File: src/rtl/alu_pkg.sv
// rtl/alu_pkg.sv - shared types for the ALU result buffer
// ALU_RESULT_PARITY_EN adds a parity bit to the flag and entry types.
package alu_pkg;

  localparam int ALU_CTRL_W = 4;
  localparam int ALU_DATA_W = 32;

  typedef struct packed {
    logic zero;
    logic neg;
`ifdef ALU_RESULT_PARITY_EN
    logic parity;
`endif
  } alu_flags_t;

  typedef struct packed {
    logic [ALU_CTRL_W-1:0] control;
    logic [ALU_DATA_W-1:0] result;
    logic                  zero;
    logic                  neg;
`ifdef ALU_RESULT_PARITY_EN
    logic                  parity;
`endif
  } alu_entry_t;

endpackage

File: src/rtl/alu_flag_gen.sv
// rtl/alu_flag_gen.sv - zero/negative status flags for one ALU result
// ALU_RESULT_PARITY_EN adds an even-parity (XOR-reduce) flag.
module alu_flag_gen
  import alu_pkg::*;
#(
  parameter int SIZE = 32
) (
  input  logic [SIZE-1:0] result,
  output alu_flags_t      flags
);

  always_comb begin
    flags      = '0;
    flags.zero = (result == '0);
    flags.neg  = result[SIZE-1];
`ifdef ALU_RESULT_PARITY_EN
    flags.parity = ^result;
`endif
  end

endmodule

File: src/rtl/alu_result_fifo.sv
// rtl/alu_result_fifo.sv - valid/ready FIFO capturing ALU results with flags
// ALU_RESULT_PARITY_EN adds a stored parity bit and the out_parity port.
module alu_result_fifo
  import alu_pkg::*;
#(
  parameter int SIZE  = 32,
  parameter int DEPTH = 4
) (
  input  logic                       clk,
  input  logic                       rst_n,
  input  logic                       in_valid,
  output logic                       in_ready,
  input  logic [ALU_CTRL_W-1:0]      in_control,
  input  logic [SIZE-1:0]            in_result,
  output logic                       out_valid,
  input  logic                       out_ready,
  output logic [ALU_CTRL_W-1:0]      out_control,
  output logic [SIZE-1:0]            out_result,
  output logic                       out_zero,
  output logic                       out_neg,
`ifdef ALU_RESULT_PARITY_EN
  output logic                       out_parity,
`endif
  output logic [$clog2(DEPTH+1)-1:0] count
);

  localparam int PTR_W = $clog2(DEPTH);
  localparam int CNT_W = $clog2(DEPTH+1);
  localparam logic [CNT_W-1:0] FULL_CNT = CNT_W'(DEPTH);

  logic [SIZE-1:0]       mem_result [DEPTH];
  logic [ALU_CTRL_W-1:0] mem_control [DEPTH];
  alu_flags_t            mem_flags [DEPTH];

  logic [PTR_W-1:0] wr_ptr;
  logic [PTR_W-1:0] rd_ptr;
  logic             push;
  logic             pop;
  alu_flags_t       in_flags;
  alu_flags_t       head_flags;

  alu_flag_gen #(.SIZE(SIZE)) u_flag_gen (
    .result (in_result),
    .flags  (in_flags)
  );

  // Handshake depends only on the registered count: no ready/valid feed-through.
  assign in_ready  = (count != FULL_CNT);
  assign out_valid = (count != '0);
  assign push      = in_valid && in_ready;
  assign pop       = out_valid && out_ready;

  always_ff @(posedge clk or negedge rst_n) begin
    if (!rst_n) begin
      wr_ptr <= '0;
      rd_ptr <= '0;
      count  <= '0;
    end else begin
      if (push) wr_ptr <= wr_ptr + 1'b1;
      if (pop)  rd_ptr <= rd_ptr + 1'b1;
      if (push && !pop)      count <= count + 1'b1;
      else if (pop && !push) count <= count - 1'b1;
    end
  end

  // Entry storage is intentionally left unreset; validity comes from count.
  always_ff @(posedge clk) begin
    if (push) begin
      mem_result[wr_ptr]  <= in_result;
      mem_control[wr_ptr] <= in_control;
      mem_flags[wr_ptr]   <= in_flags;
    end
  end

  always_comb begin
    out_result  = '0;
    out_control = '0;
    head_flags  = '0;
    if (out_valid) begin
      out_result  = mem_result[rd_ptr];
      out_control = mem_control[rd_ptr];
      head_flags  = mem_flags[rd_ptr];
    end
  end

  assign out_zero = head_flags.zero;
  assign out_neg  = head_flags.neg;
`ifdef ALU_RESULT_PARITY_EN
  assign out_parity = head_flags.parity;
`endif

endmodule

File: config.mk
export PLATFORM = asap7
export DESIGN_NAME = alu_result_fifo
export DESIGN_NICKNAME = d
export VERILOG_FILES = /design/src/rtl/alu_pkg.sv /design/src/rtl/alu_flag_gen.sv /design/src/rtl/alu_result_fifo.sv
export SDC_FILE = /design/constraint.sdc
export NUM_CORES = 1
export LEC_CHECK = 0
export ABC_AREA = 1
export BUFFER_PORTS_ARGS = -buffer_cell BUFx2_ASAP7_75t_R
export CORE_ASPECT_RATIO = 1.75
export CORE_MARGIN = 2
export CORE_UTILIZATION = 40
export CORNER = WC
export DETAILED_ROUTE_END_ITERATION = 16
export SLEW_MARGIN = 30
export SYNTH_ARGS = -nofsm -noshare
export SYNTH_HDL_FRONTEND = slang
export SYNTH_SLANG_ARGS = --single-unit
File: constraint.sdc
# times in ps, capacitances in fF
create_clock -name clk -period 520 [get_ports clk]
set_input_delay 104 -clock clk [delete_from_list [all_inputs] [get_ports clk]]
set_output_delay 104 -clock clk [all_outputs]
set_load 2 [all_outputs]
Word-level counts from Yosys, hierarchy flattened:

Memory sizes are Yosys's and may differ from the RTL's.
Index checks and enable logic that the tools add are counted.

* input bits: 40
* memory bits (read-only): 0
* RAM bits: 152
* bits in registers: 7
* bits in latches: 0
* word-level logic and storage cells: 27
* output and inout bits: 43
* memories kept: 3

* order comparisons: 0
* multiplexer cells: 7
* multipliers: 0
* add/sub/neg operators: 4
* shifts and indexed selects: 0
* divide/modulo/power cells: 0
* reduce and logical (&&, ||, !) cells: 9
* equality and inequality tests: 1
* bitwise operators: 0

Memories
* mem_result: words 4, bits a word 32, read ports 1, clocked after Yosys merged registers in 0, wr ports 1, RTL line alu_result_fifo.sv:31 `logic [SIZE-1:0] mem_result [DEPTH];`
* mem_control: words 4, bits a word 4, read ports 1, clocked after Yosys merged registers in 0, wr ports 1, RTL line alu_result_fifo.sv:32 `logic [ALU_CTRL_W-1:0] mem_control [DEPTH];`
* mem_flags: words 4, bits a word 2, read ports 1, clocked after Yosys merged registers in 0, wr ports 1, RTL line alu_result_fifo.sv:33 `alu_flags_t mem_flags [DEPTH];`

Operators by type and width (number)
* 32-bit logical NOT: 1
* 32-bit 2-to-1 mux: 1
* 3-bit 2-to-1 mux: 2
* 2-bit by 1-bit adder with 2-bit output, second input constant: 2
* 1-bit logical AND: 4
* 4-bit 2-to-1 mux: 1
* 3-bit by 1-bit adder with 3-bit output, second input constant: 1
* 3-bit inequality test, second input constant: 1
* 3-bit nonzero test: 1
* 3-bit by 1-bit subtractor with 3-bit output, second input constant: 1
* 1-bit logical NOT: 2
* 1-bit 2-to-1 mux: 2
* 2-bit 2-to-1 mux: 1
* 2-bit nonzero test: 1

Depth between registers and ports, before layout:

Gate-level depths: netlist of the first run.

* depth after elaboration: 6
* depth in mapped cells: 7
* mapped depth without buffers: 6

Cells and area by module:

A second synthesis of the first run with hierarchy kept.

* cell total of the unflattened synthesis: 834
* area total of the unflattened synthesis: 107.805 µm²

By module, submodules not included
* alu_result_fifo: area an instance 105.020 µm², seq. area each 46.977 µm², cells each 802, times used 1
* alu_flag_gen: area an instance 2.785 µm², seq. area each 0.000 µm², cells each 32, times used 1

Worst setup path before layout of the first run:

Ideal clock, no wire load.

* kind: register to output
* start: register count[1]
* end: output port out_result[10]
* cell stages (with the launch flop): 6
* required time: 416.0 ps
* setup slack: 54.7 ps
* arrival time: 361.3 ps
* buffers on the path: 1
* cells stage by stage: DFFASRHQNx1 AND2x2 NAND2x1 INVx2 BUFx2 AOI21x1

* cells in the longest elaborated chain, start to end: 2

Ends and longest elaborated chain
* start: declaration: RTL line alu_result_fifo.sv:24 `output logic [$clog2(DEPTH+1)-1:0] count`
* start signal: assignment: RTL line alu_result_fifo.sv:61 `if (push && !pop) count <= count + 1'b1;`
* start signal: assignment: RTL line alu_result_fifo.sv:62 `else if (pop && !push) count <= count - 1'b1;`
* 3-bit nonzero test: RTL line alu_result_fifo.sv:49 `assign out_valid = (count != '0);`
* named net out_valid: RTL line alu_result_fifo.sv:15 `output logic out_valid,`
* 32-bit 2-to-1 mux: RTL line alu_result_fifo.sv:79 `if (out_valid) begin`
* end: declaration: RTL line alu_result_fifo.sv:18 `output logic [SIZE-1:0] out_result,`

The timed path passes the listed nets, and every way through them passes these cells.

Worst setup path in the final report of the first run:

* start: register rd_ptr[1]
* end: output port out_control[3]

* cells in the longest elaborated chain, start to end: 2

Ends and longest elaborated chain
* start: declaration: RTL line alu_result_fifo.sv:36 `logic [PTR_W-1:0] rd_ptr;`
* start signal: assignment: RTL line alu_result_fifo.sv:60 `if (pop) rd_ptr <= rd_ptr + 1'b1;`
* memory 4 x 4 bit
* 4-bit 2-to-1 mux: RTL line alu_result_fifo.sv:79
* end: declaration: RTL line alu_result_fifo.sv:17 `output logic [ALU_CTRL_W-1:0] out_control,`

No other way between the ends.

==> metrics, run 1 <==
DP HPWL 1511 um; area post-placement 113.3 sq um; RSZ-0062 raised after global routing yes; final setup skew 6.668 ps; Top FF cell, synth DFFHQNx1; crit path max fanout 10; Total Routing Usage GR 7.138%; Worst EP arrival 451 ps; Std-Cell Core Area around 260 sq um; Fmax about 1.8 GHz; 1st-iter DRT viols 91; Tmin final 555.4 ps; CP Class register to output pin; Multi-input gate area 52.18 sq um; die area just over 400 sq um; Post-Synthesis Cells 809; failing checks setup timing; row count 78; Slew @ Worst Pin just under 200 ps; Vias 7230; ys async rst share under 10%; antenna-violating nets left 0; sequential-to-total area share from yosys stat a little over two fifths; final core occ 47.93%; placed cells 1016; Mean Syn Cell Area 0.1302 sq um; Initial Util 41.00%; Leak between 1000 and 1500 nW; outcome finished with violations; Max VDD drop between 4000 and 5000 uV; Final Max Slew Viols 0; per-cell routed wire length 2.244 um; Hold EP mem_control[0][1]$_DFFE_PP_; largest net degree at the start of global routing 50; share of post-route cells with drive strength above 1 19.93%; final hold vios 0; vias in the first global route ~7000; Synth cell types 23; Crit path required time 416 ps; max incr delay on CP 111 ps; flops & latches, synth roughly 160; FF-to-FF setup slack 43 ps; cells along the critical path BUFx6f, BUFx6f, AO21x1, AO21x1, AOI21x1, BUFx3; CTS Sinks 155; power after layout 1.847 mW; hold path cells 2; Final GP Congestion 0.5372; R2R depth 8; r2r startpoint count[1]$_DFFE_PN0P_; Layout fillers 1368; FF+latch area 45.81 sq um; slowest CP cell DFFASRHQNx1; Die H 25.47 um; final layout net count around 940; Die W 16.27 um; number of port buffers 82; I/O Pins slightly above 80; fin crit share 106.8%; Synth warnings 1; CTS tree built; Final TNS setup -1185 ps; reg2reg end mem_result[2][15]$_DFFE_PP_; first-pass GRT wire length 3731 um; total grt overflow 0; ant diodes 0; final worst slack -35.40 ps; DR vias/cell 6.763; maxcap violations 0; Hold Path Class input port to register; hold path startpoint in_control[1]; Syn Std Cell Area 105.4 sq um; post-layout instance area 123.2 sq um; Max clock buf depth 2; H-tree depth 4; Worst-Skew Late Latency 125 ps; Max-slew headroom 39.33%; PwrDens 14990 mW/mm^2; CTS Buf Count 17; fin cells 1069; area delta synth->final 16.91%; Critical Path Source Type register; Worst Setup End Kind output pin; drt drc 0; DR pass1 iterations 4; # setup viols final 38; final wirelength 2399 um; CTS clk-pin slew, worst paths 24 ps; CTS root buf BUFx4
Yosys cell counts, drive strengths merged, types with 2 or more instances:
cell type / instances / area [sq um]
DFFHQN: 148 / 43.16
AO21: 294 / 25.72
DFFASRHQN: 7 / 2.654
XOR2: 6 / 0.9623
OA21: 2 / 0.2041
AND2: 3 / 0.2624
NOR2: 98 / 8.748
AOI21: 41 / 4.782
INV: 45 / 1.983
NAND2: 18 / 1.691
NAND3: 3 / 0.4811
OAI21: 77 / 8.981
BUF: 63 / 5.409
final cells by class:
type | instances | area share [%]
clock buffers | 28 | 4.178
clock inverters | 3 | 0.1775
inverters | 45 | 1.681
multi-input cells | 545 | 42.36
flip-flops and latches | 155 | 37.19
well taps | 156 | 3.693
tie cells | 7 | 0.2486
repair buffers | 130 | 10.47
cells by family (layout without fill, tap and decap cells):
group                  count (synthesis)  in the layout  share of synthesized area (%)
XOR/XNOR                               6              6                         0.9132
flip-flops                           155            155                          43.48
other                                  1              7                        0.04151
AO/OA/AOI/OAI                        414            414                          37.66
AND/OR/NAND/NOR                      125            125                          10.89
buffers and inverters                108            206                          7.015
placed cells by master, fill, tap and decap left out, drive strengths merged, types with 2 or more instances in the layout:
cell / count
AOI21: 41
DFFHQN: 148
NAND3: 3
AND2: 3
OA21: 2
DFFASRHQN: 7
INV: 48
OAI21: 77
XOR2: 6
NOR2: 98
AO21: 294
NAND2: 18
TIEHI: 7
BUF: 158
stage by stage:
step,setup WS [ps],hold slack [ps]
2_1_floorplan,54.71,75.75
3_3_place_gp,58.67,91.88
3_5_place_dp,50.19,92.59
4_1_cts,-38.00,7.909
5_1_grt,-56.30,4.066
6_report,-35.40,13.70
repair_timing:
| action | 4_1_cts | 5_1_grt |
|---|---|---|
| setup buffers | 9 | 0 |
| hold buffers | 2 | 0 |
| endpoints found under the setup margin | 38 | 38 |
| hold endpoints to repair | 7 | 0 |
| gates resized for setup | 87 | 6 |
| pin swaps | 11 | 2 |
| gates cloned | 10 | 1 |
report_power, final:
| part | leakage (nW) | switching (mW) | internal (mW) |
|---|---|---|---|
| Sequential | 464 | 0.0825 | 0.542 |
| Combinational | 803 | 0.475 | 0.486 |
| Clock | 107 | 0.102 | 0.158 |
| Total | 1370 | 0.660 | 1.19 |
sequential cells by signal, indices dropped and copies added (netlist names):
| signal | count |
|---|---|
| count | 3 |
| mem_control | 16 |
| mem_flags | 8 |
| mem_result | 124 |
| rd_ptr | 2 |
| wr_ptr | 2 |
per-layer routing:
metal / wire [um] / vias up / global-route usage [%]
M3: 1234 / 269 / 15.24
M2: 925 / 3983 / 14.53
M7: 0 / - / 0
M6: 0 / 0 / 0
M5: 62 / 0 / 1.903
M4: 177 / 52 / 2.900
M1: - / 2926 / -
worst max-delay path by stage:
stage | start | endpoint | depth (start not counted)
after floorplan | count[1]$_DFFE_PN0P_ | out_result[10] | 5
after global placement | count[1]$_DFFE_PN0P_ | out_neg | 6
after detailed placement | count[1]$_DFFE_PN0P_ | out_result[14] | 6
after CTS | rd_ptr[1]$_DFFE_PN0P_ | out_result[22] | 7
after global routing | rd_ptr[1]$_DFFE_PN0P_ | out_result[1] | 7
final | rd_ptr[1]$_DFFE_PN0P_ | out_control[3] | 6
worst max-delay path, delay by kind of cell (launching register included):
| family | cells | cell delay (ps) |
|---|---|---|
| buffers and inverters | 3 | 119 |
| AO/OA/AOI/OAI | 3 | 91 |
| flip-flops | 1 | 111 |
(Power assumes the default switching activity.)
==> run 2: changes to the inputs <==
--- a/config.mk
+++ b/config.mk
@@ -12,6 +12,7 @@
 export CORE_UTILIZATION = 40
 export CORNER = WC
 export DETAILED_ROUTE_END_ITERATION = 16
+export RECOVER_POWER = 25
 export SLEW_MARGIN = 30
 export SYNTH_ARGS = -nofsm -noshare
 export SYNTH_HDL_FRONTEND = slang
==> constraint.sdc (replaced) <==
# times in ps, capacitances in fF
create_clock -name clk -period 478 [get_ports clk]
set_input_delay 95.6 -clock clk [delete_from_list [all_inputs] [get_ports clk]]
set_output_delay 95.6 -clock clk [all_outputs]
set_load 2 [all_outputs]
==> metrics, run 2 (synthesis results as in run 1) <==
Leak 1387 nW (+0.93%); Max VDD drop 3679 uV (-11%); CP Class register to output pin; CTS root buf BUFx4; final layout net count 954 (+1.4%); fin cells 1083 (+1.3%); DR pass1 iterations 3 (-1); commonest non-fill, non-tap cell in the layout AO21x1; row count 78 (unchanged); share of post-route cells with drive strength above 1 20.93% (+0.99 points); final hold vios 0 (unchanged); failing checks setup timing; placed cells 1023 (+0.69%); Initial Util 41.00% (unchanged); Sw Share 35.34% (-0.37 points); Crit path required time 382 ps (-34 ps); Die W 16.27 um (unchanged); Max-slew headroom 39.58% (+0.25 points); post-layout instance area 124.1 sq um (+0.72%); final setup skew 8.037 ps (+1.369 ps); ant diodes 0 (unchanged); CTS Sinks 155 (unchanged); Slew @ Worst Pin 193.3 ps (-0.8121 ps); 1st-iter DRT viols 137 (+51%); Worst EP arrival 453 ps (+2 ps); final worst slack -70.62 ps (-35.22 ps); area post-placement 114.4 sq um (+0.97%); FF-to-FF setup slack -14 ps (-56 ps); Final Max Slew Viols 0 (unchanged); max incr delay on CP 89 ps (-22 ps); reg2reg end mem_result[2][17]$_DFFE_PP_; total grt overflow 0 (unchanged); Tmin final 548.6 ps; R2R depth 8 (unchanged); area delta synth->final 17.75%; final wirelength 2345 um (-2.3%); per-cell routed wire length 2.165 um (-3.5%); cells along the critical path BUFx3, INVx4, BUFx12f, BUFx12f, AO21x1, AO21x1, AOI21x1, BUFx3; maxcap violations 0 (unchanged); Max clock buf depth 2 (unchanged); CTS clk-pin slew, worst paths 23 ps (about the same); Final GP Congestion 0.5265 (-2.0%); largest reg by FF count mem_result; Top Registers mem_result x124, mem_control x16, mem_flags x8; Psw 0.7129 mW (+8.1%); sequential share of power 33.7% (-0.2 points); Worst-Skew Late Latency 126 ps (about the same); Critical Path Source rd_ptr[1]$_DFFE_PN0P_; I/O Pins 83 (unchanged); H-tree depth 4 (unchanged); slowest CP cell DFFASRHQNx1; max reg flops 124 (unchanged); r2r startpoint count[1]$_DFFE_PN0P_; DP HPWL 1553 um (+2.8%); worst setup path endpoint out_result[22]; antenna-violating nets left 0 (unchanged); crit path max fanout 7 (-3); Fmax 1.823 GHz; CTS tree built; Vias 7317 (+1.2%); Die H 25.47 um (unchanged); RSZ-0062 raised after global routing yes; first-pass GRT wire length 3651 um (-2.1%); Std-Cell Core Area 257.0 sq um (unchanged); Hold Path Class input port to register; outcome finished with violations; clock share of power 14.4% (+0.3 points); power after layout 2.017 mW (+9.2%); die area 414.3 sq um (unchanged); DR vias/cell 6.756 (-0.10%); Total Routing Usage GR 6.954% (-0.18 points); number of port buffers 82 (unchanged); P_int 1.303 mW (+9.8%); routed wl M3 1232 um (-0.16%); CTS Buf Count 17 (unchanged); most frequent cells in the layout 294 x AO21x1, 148 x DFFHQNx1, 96 x NOR2x1, 77 x OAI21x1, 69 x BUFx2; Worst Setup End Kind output pin; # setup viols final 60 (+58%); drt drc 0 (unchanged); fin crit share 114.8%; M4 WL post-DR 163 um (-7.9%); Logic pwr share 51.8% (-0.3 points); vias in the first global route 6988 (-0.67%); largest net degree at the start of global routing 56 (+12%); DRT M2 WL 877 um (-5.2%); PwrDens 16260 mW/mm^2 (+8.4%); Critical Path Source Type register; hold path startpoint in_result[1]
==> run 2: changes by cell type in the layout (fill, tap and decap cells not counted), sizes merged <==
cell / before / now
BUF: 158 / 173
INV: 48 / 47
==> run 2: what timing repair did <==
action | CTS | global route
setup buffers | 19 | 0
setup endpoints to repair | 39 | 44
cloned | 1 | 1
hold buffers | 2 | 5
pin swaps | 2 | 6
hold endpoints to repair | 7 | 8
resized for setup | 65 | 7
==> run 2: worst min path at each step <==
| stage | endpoint | cells after the start |
|---|---|---|
| 2_1_floorplan | count[0]$_DFFE_PN0P_ | 0 |
| 3_3_place_gp | mem_result[3][19]$_DFFE_PP_ | 2 |
| 3_5_place_dp | mem_control[1][3]$_DFFE_PP_ | 2 |
| 4_1_cts | mem_control[2][1]$_DFFE_PP_ | 2 |
| 5_1_grt | mem_result[0][24]$_DFFE_PP_ | 2 |
| 6_report | mem_result[2][1]$_DFFE_PP_ | 2 |
==> run 2: per-layer routing <==
| metal | GRT usage, % | up-vias | share of wire (%) |
|---|---|---|---|
| M4 | 2.350 | 51 | 7.0 |
| M3 | 15.01 | 279 | 53 |
| M5 | 2.289 | 0 | 3.0 |
| M7 | 0 | - | 0 |
| M1 | - | 2953 | - |
| M6 | 0 | 0 | 0 |
| M2 | 13.99 | 4034 | 37 |
==> run 2: power groups by stage <==
stage          Combinational (mW)  Sequential [mW]  Clock (mW)
6_report                     1.05            0.680       0.291
5_1_grt                      1.10            0.691       0.305
4_1_cts                      1.06            0.681       0.296
3_5_place_dp                0.962            0.694           0
3_3_place_gp                0.961            0.693           0
2_1_floorplan               0.781            0.683           0
==> run 2: final cells by class <==
class	count	area, sq um
timing repair buffer	143	13.75
fill	1342	132.9
clock buffer	30	5.438
inverter	45	2.070
tie	7	0.3062
sequential	155	45.81
multi-input combinational	545	52.01
tap	156	4.549
clock inverter	2	0.1458
==> run 2: through the flow <==
step           setup TNS, ps  utilization (%)  hold WS, ps  setup slack, ps
2_1_floorplan              0                -        67.35            21.11
3_3_place_gp               0            44.51        91.65            31.64
3_5_place_dp               0            44.51        92.67            33.90
4_1_cts                -2603            48.16       0.5086           -74.46
5_1_grt                -3998            48.28       0.1620           -90.68
6_report               -2637            48.28        9.375           -70.62
==> run 2: critical path: cells and delay by family, from the launching register on <==
kind	cells	cell delay (ps)
buffers and inverters	5	143
DFF	1	89
AOI/OAI and AO/OA	3	92
==> run 3: changes to the inputs <==
--- a/config.mk
+++ b/config.mk
@@ -12,6 +12,7 @@
 export CORE_UTILIZATION = 40
 export CORNER = WC
 export DETAILED_ROUTE_END_ITERATION = 16
+export MAX_ROUTING_LAYER = M5
 export RECOVER_POWER = 25
 export SLEW_MARGIN = 30
 export SYNTH_ARGS = -nofsm -noshare
==> metrics, run 3 (synthesis results as in run 1) <==
power after layout 2.008 mW (-0.45%); final wirelength 2365 um (+0.85%); Logic pwr share 52.9% (+1.1 points); Psw 0.7235 mW (+1.5%); P_int 1.283 mW (-1.5%); commonest non-fill, non-tap cell in the layout AO21x1; Hold Path Class input port to register; most frequent cells in the layout 294 x AO21x1, 148 x DFFHQNx1, 95 x NOR2x1, 77 x OAI21x1, 73 x BUFx2; vias in the first global route 6942 (-0.66%); DRT M2 WL 924 um (+5.4%); cells along the critical path INVx3, BUFx6f, BUFx3, BUFx6f, AO21x1, AO21x1, AOI21x1, BUFx3; slowest CP cell DFFASRHQNx1; Die W 16.27 um (unchanged); Vias 7293 (-0.33%); maxcap violations 0 (unchanged); CTS root buf BUFx4; Std-Cell Core Area 257.0 sq um (unchanged); max reg flops 124 (unchanged); Sw Share 36.03% (+0.69 points); Critical Path Source Type register; area delta synth->final 18.06%; max incr delay on CP 99 ps (+10 ps); Initial Util 41.00% (unchanged); CTS Sinks 155 (unchanged); final worst slack -80.37 ps (-9.749 ps); share of post-route cells with drive strength above 1 21.65% (+0.72 points); RSZ-0062 raised after global routing yes; final setup skew 6.294 ps (-1.742 ps); total grt overflow 0 (unchanged); final layout net count 960 (+0.63%); Worst Setup End Kind output pin; sequential share of power 33.9% (+0.2 points); row count 78 (unchanged); Max clock buf depth 2 (unchanged); ant diodes 0 (unchanged); largest reg by FF count mem_result; crit path max fanout 4 (-3); DP HPWL 1553 um (about the same); die area 414.3 sq um (unchanged); Max-slew headroom 15.43% (-24 points); outcome finished with violations; drt drc 0 (unchanged); Leak 1386 nW (about the same); Die H 25.47 um (unchanged); Crit path required time 382 ps (about the same); CTS Buf Count 17 (unchanged); routed wl M3 1195 um (-3.0%); Top Registers mem_result x124, mem_control x16, mem_flags x8; DR vias/cell 6.697 (-0.88%); antenna-violating nets left 0 (unchanged); 1st-iter DRT viols 220 (+61%); Max VDD drop 3694 uV (+0.40%); CP Class register to output pin; DP Worst Slack 43.69 ps (+9.787 ps); CTS tree built; fin crit share 116.8% (+2.0 points); max layer used M5; CTS clk-pin slew, worst paths 25 ps (+2 ps); Worst-Skew Late Latency 125 ps (about the same); largest net degree at the start of global routing 56 (unchanged); clock share of power 13.2% (-1.2 points); Tmin final 558.4 ps (+9.749 ps); first-pass GRT wire length 3632 um (-0.52%); H-tree depth 4 (unchanged); number of port buffers 82 (unchanged); Fmax 1.791 GHz (-1.7%); Final GP Congestion 0.5712 (+8.5%); Slew @ Worst Pin 270.6 ps (+77.29 ps); Worst EP arrival 463 ps (+10 ps); M4 WL post-DR 167 um (+2.5%); I/O Pins 83 (unchanged); DR pass1 iterations 3 (unchanged); PwrDens 16140 mW/mm^2 (-0.71%); Bufs and invs on worst path 5 (unchanged); final hold vios 0 (unchanged); Final Max Slew Viols 0 (unchanged); CP top delay family buffers and inverters; # setup viols final 67 (+12%); failing checks setup timing; Total Routing Usage GR 9.039% (+2.1 points); per-cell routed wire length 2.172 um (+0.30%)
-- run 3: cell count changes in the layout (fill, tap and decap cells not counted), sizes merged --
cell  previous run  this run
INV             47        53
-- run 3: stage by stage --
step / TNS (ps) / hold WS (ps) / cell area, sq um / cells / util (%)
6_report: -3037 / 10.07 / 124.4 / 1089 / 48.40
5_1_grt: -4768 / 0.1133 / 124.4 / 1089 / 48.40
4_1_cts: -2990 / 0.2919 / 123.3 / 1079 / 47.99
3_5_place_dp: 0 / 92.72 / 114.2 / 1023 / 44.42
3_3_place_gp: 0 / 91.99 / 114.2 / 1023 / 44.42
2_1_floorplan: 0 / 67.35 / 105.6 / 815 / -
-- run 3: final timing paths --
check                                      startpoint                           to  slack [ps]  cells after the start
setup / recovery                rd_ptr[1]$_DFFE_PN0P_               out_result[31]         -80                      8
min in group asynchronous                       rst_n         count[2]$_DFFE_PN0P_          13                      3
hold / removal                          in_result[31]    mem_flags[0][0]$_DFFE_PP_          10                      2
max in group asynchronous                       rst_n        rd_ptr[0]$_DFFE_PN0P_         436                      3
setup reg to reg                 count[1]$_DFFE_PN0P_  mem_result[2][16]$_DFFE_PP_         -17                      8
hold reg to reg            mem_result[1][4]$_DFFE_PP_   mem_result[1][4]$_DFFE_PP_          92                      2
-- run 3: what timing repair did --
action | CTS | global route
gates resized for setup | 71 | 11
setup buffers | 18 | 4
cloned | 3 | 2
hold buffers | 3 | 6
pin swaps | 19 | 17
endpoints found under the hold margin | 8 | 9
setup endpoints to repair | 39 | 38
-- run 3: area by class of cell --
class / count / area, sq um
Fill cell: 1372 / 132.6
Clock inverter: 8 / 0.6707
Tap cell: 156 / 4.549
Tie cell: 7 / 0.3062
Timing Repair Buffer: 149 / 14.55
Multi-Input combinational cell: 545 / 52.12
Clock buffer: 24 / 4.316
Inverter: 45 / 2.070
Sequential cell: 155 / 45.81
-- run 3: power groups by stage --
stage / Clock [mW] / Sequential (mW) / Combinational (mW)
after floorplan: 0 / 0.683 / 0.781
after global placement: 0 / 0.693 / 0.955
after detailed placement: 0 / 0.693 / 0.958
after CTS: 0.271 / 0.681 / 1.06
after global routing: 0.281 / 0.690 / 1.12
final: 0.266 / 0.681 / 1.06
-- run 3: layer usage --
metal | vias to the layer above | GRT usage, %
M7 | - | -
M6 | 0 | -
M5 | 0 | 2.338
M4 | 49 | 2.407
M3 | 299 | 14.22
M2 | 3980 | 14.76
M1 | 2965 | -
-- run 3: worst reg2reg max path, stage by stage, from the launching register on --
cell and delay [ps]:
DFFASRHQNx1 92, BUFx2 44, NAND2x1 27, OAI21x1 42
BUFx2 58, NOR2x2 21, BUFx4f 96, NOR2x1 68
AO21x1 40
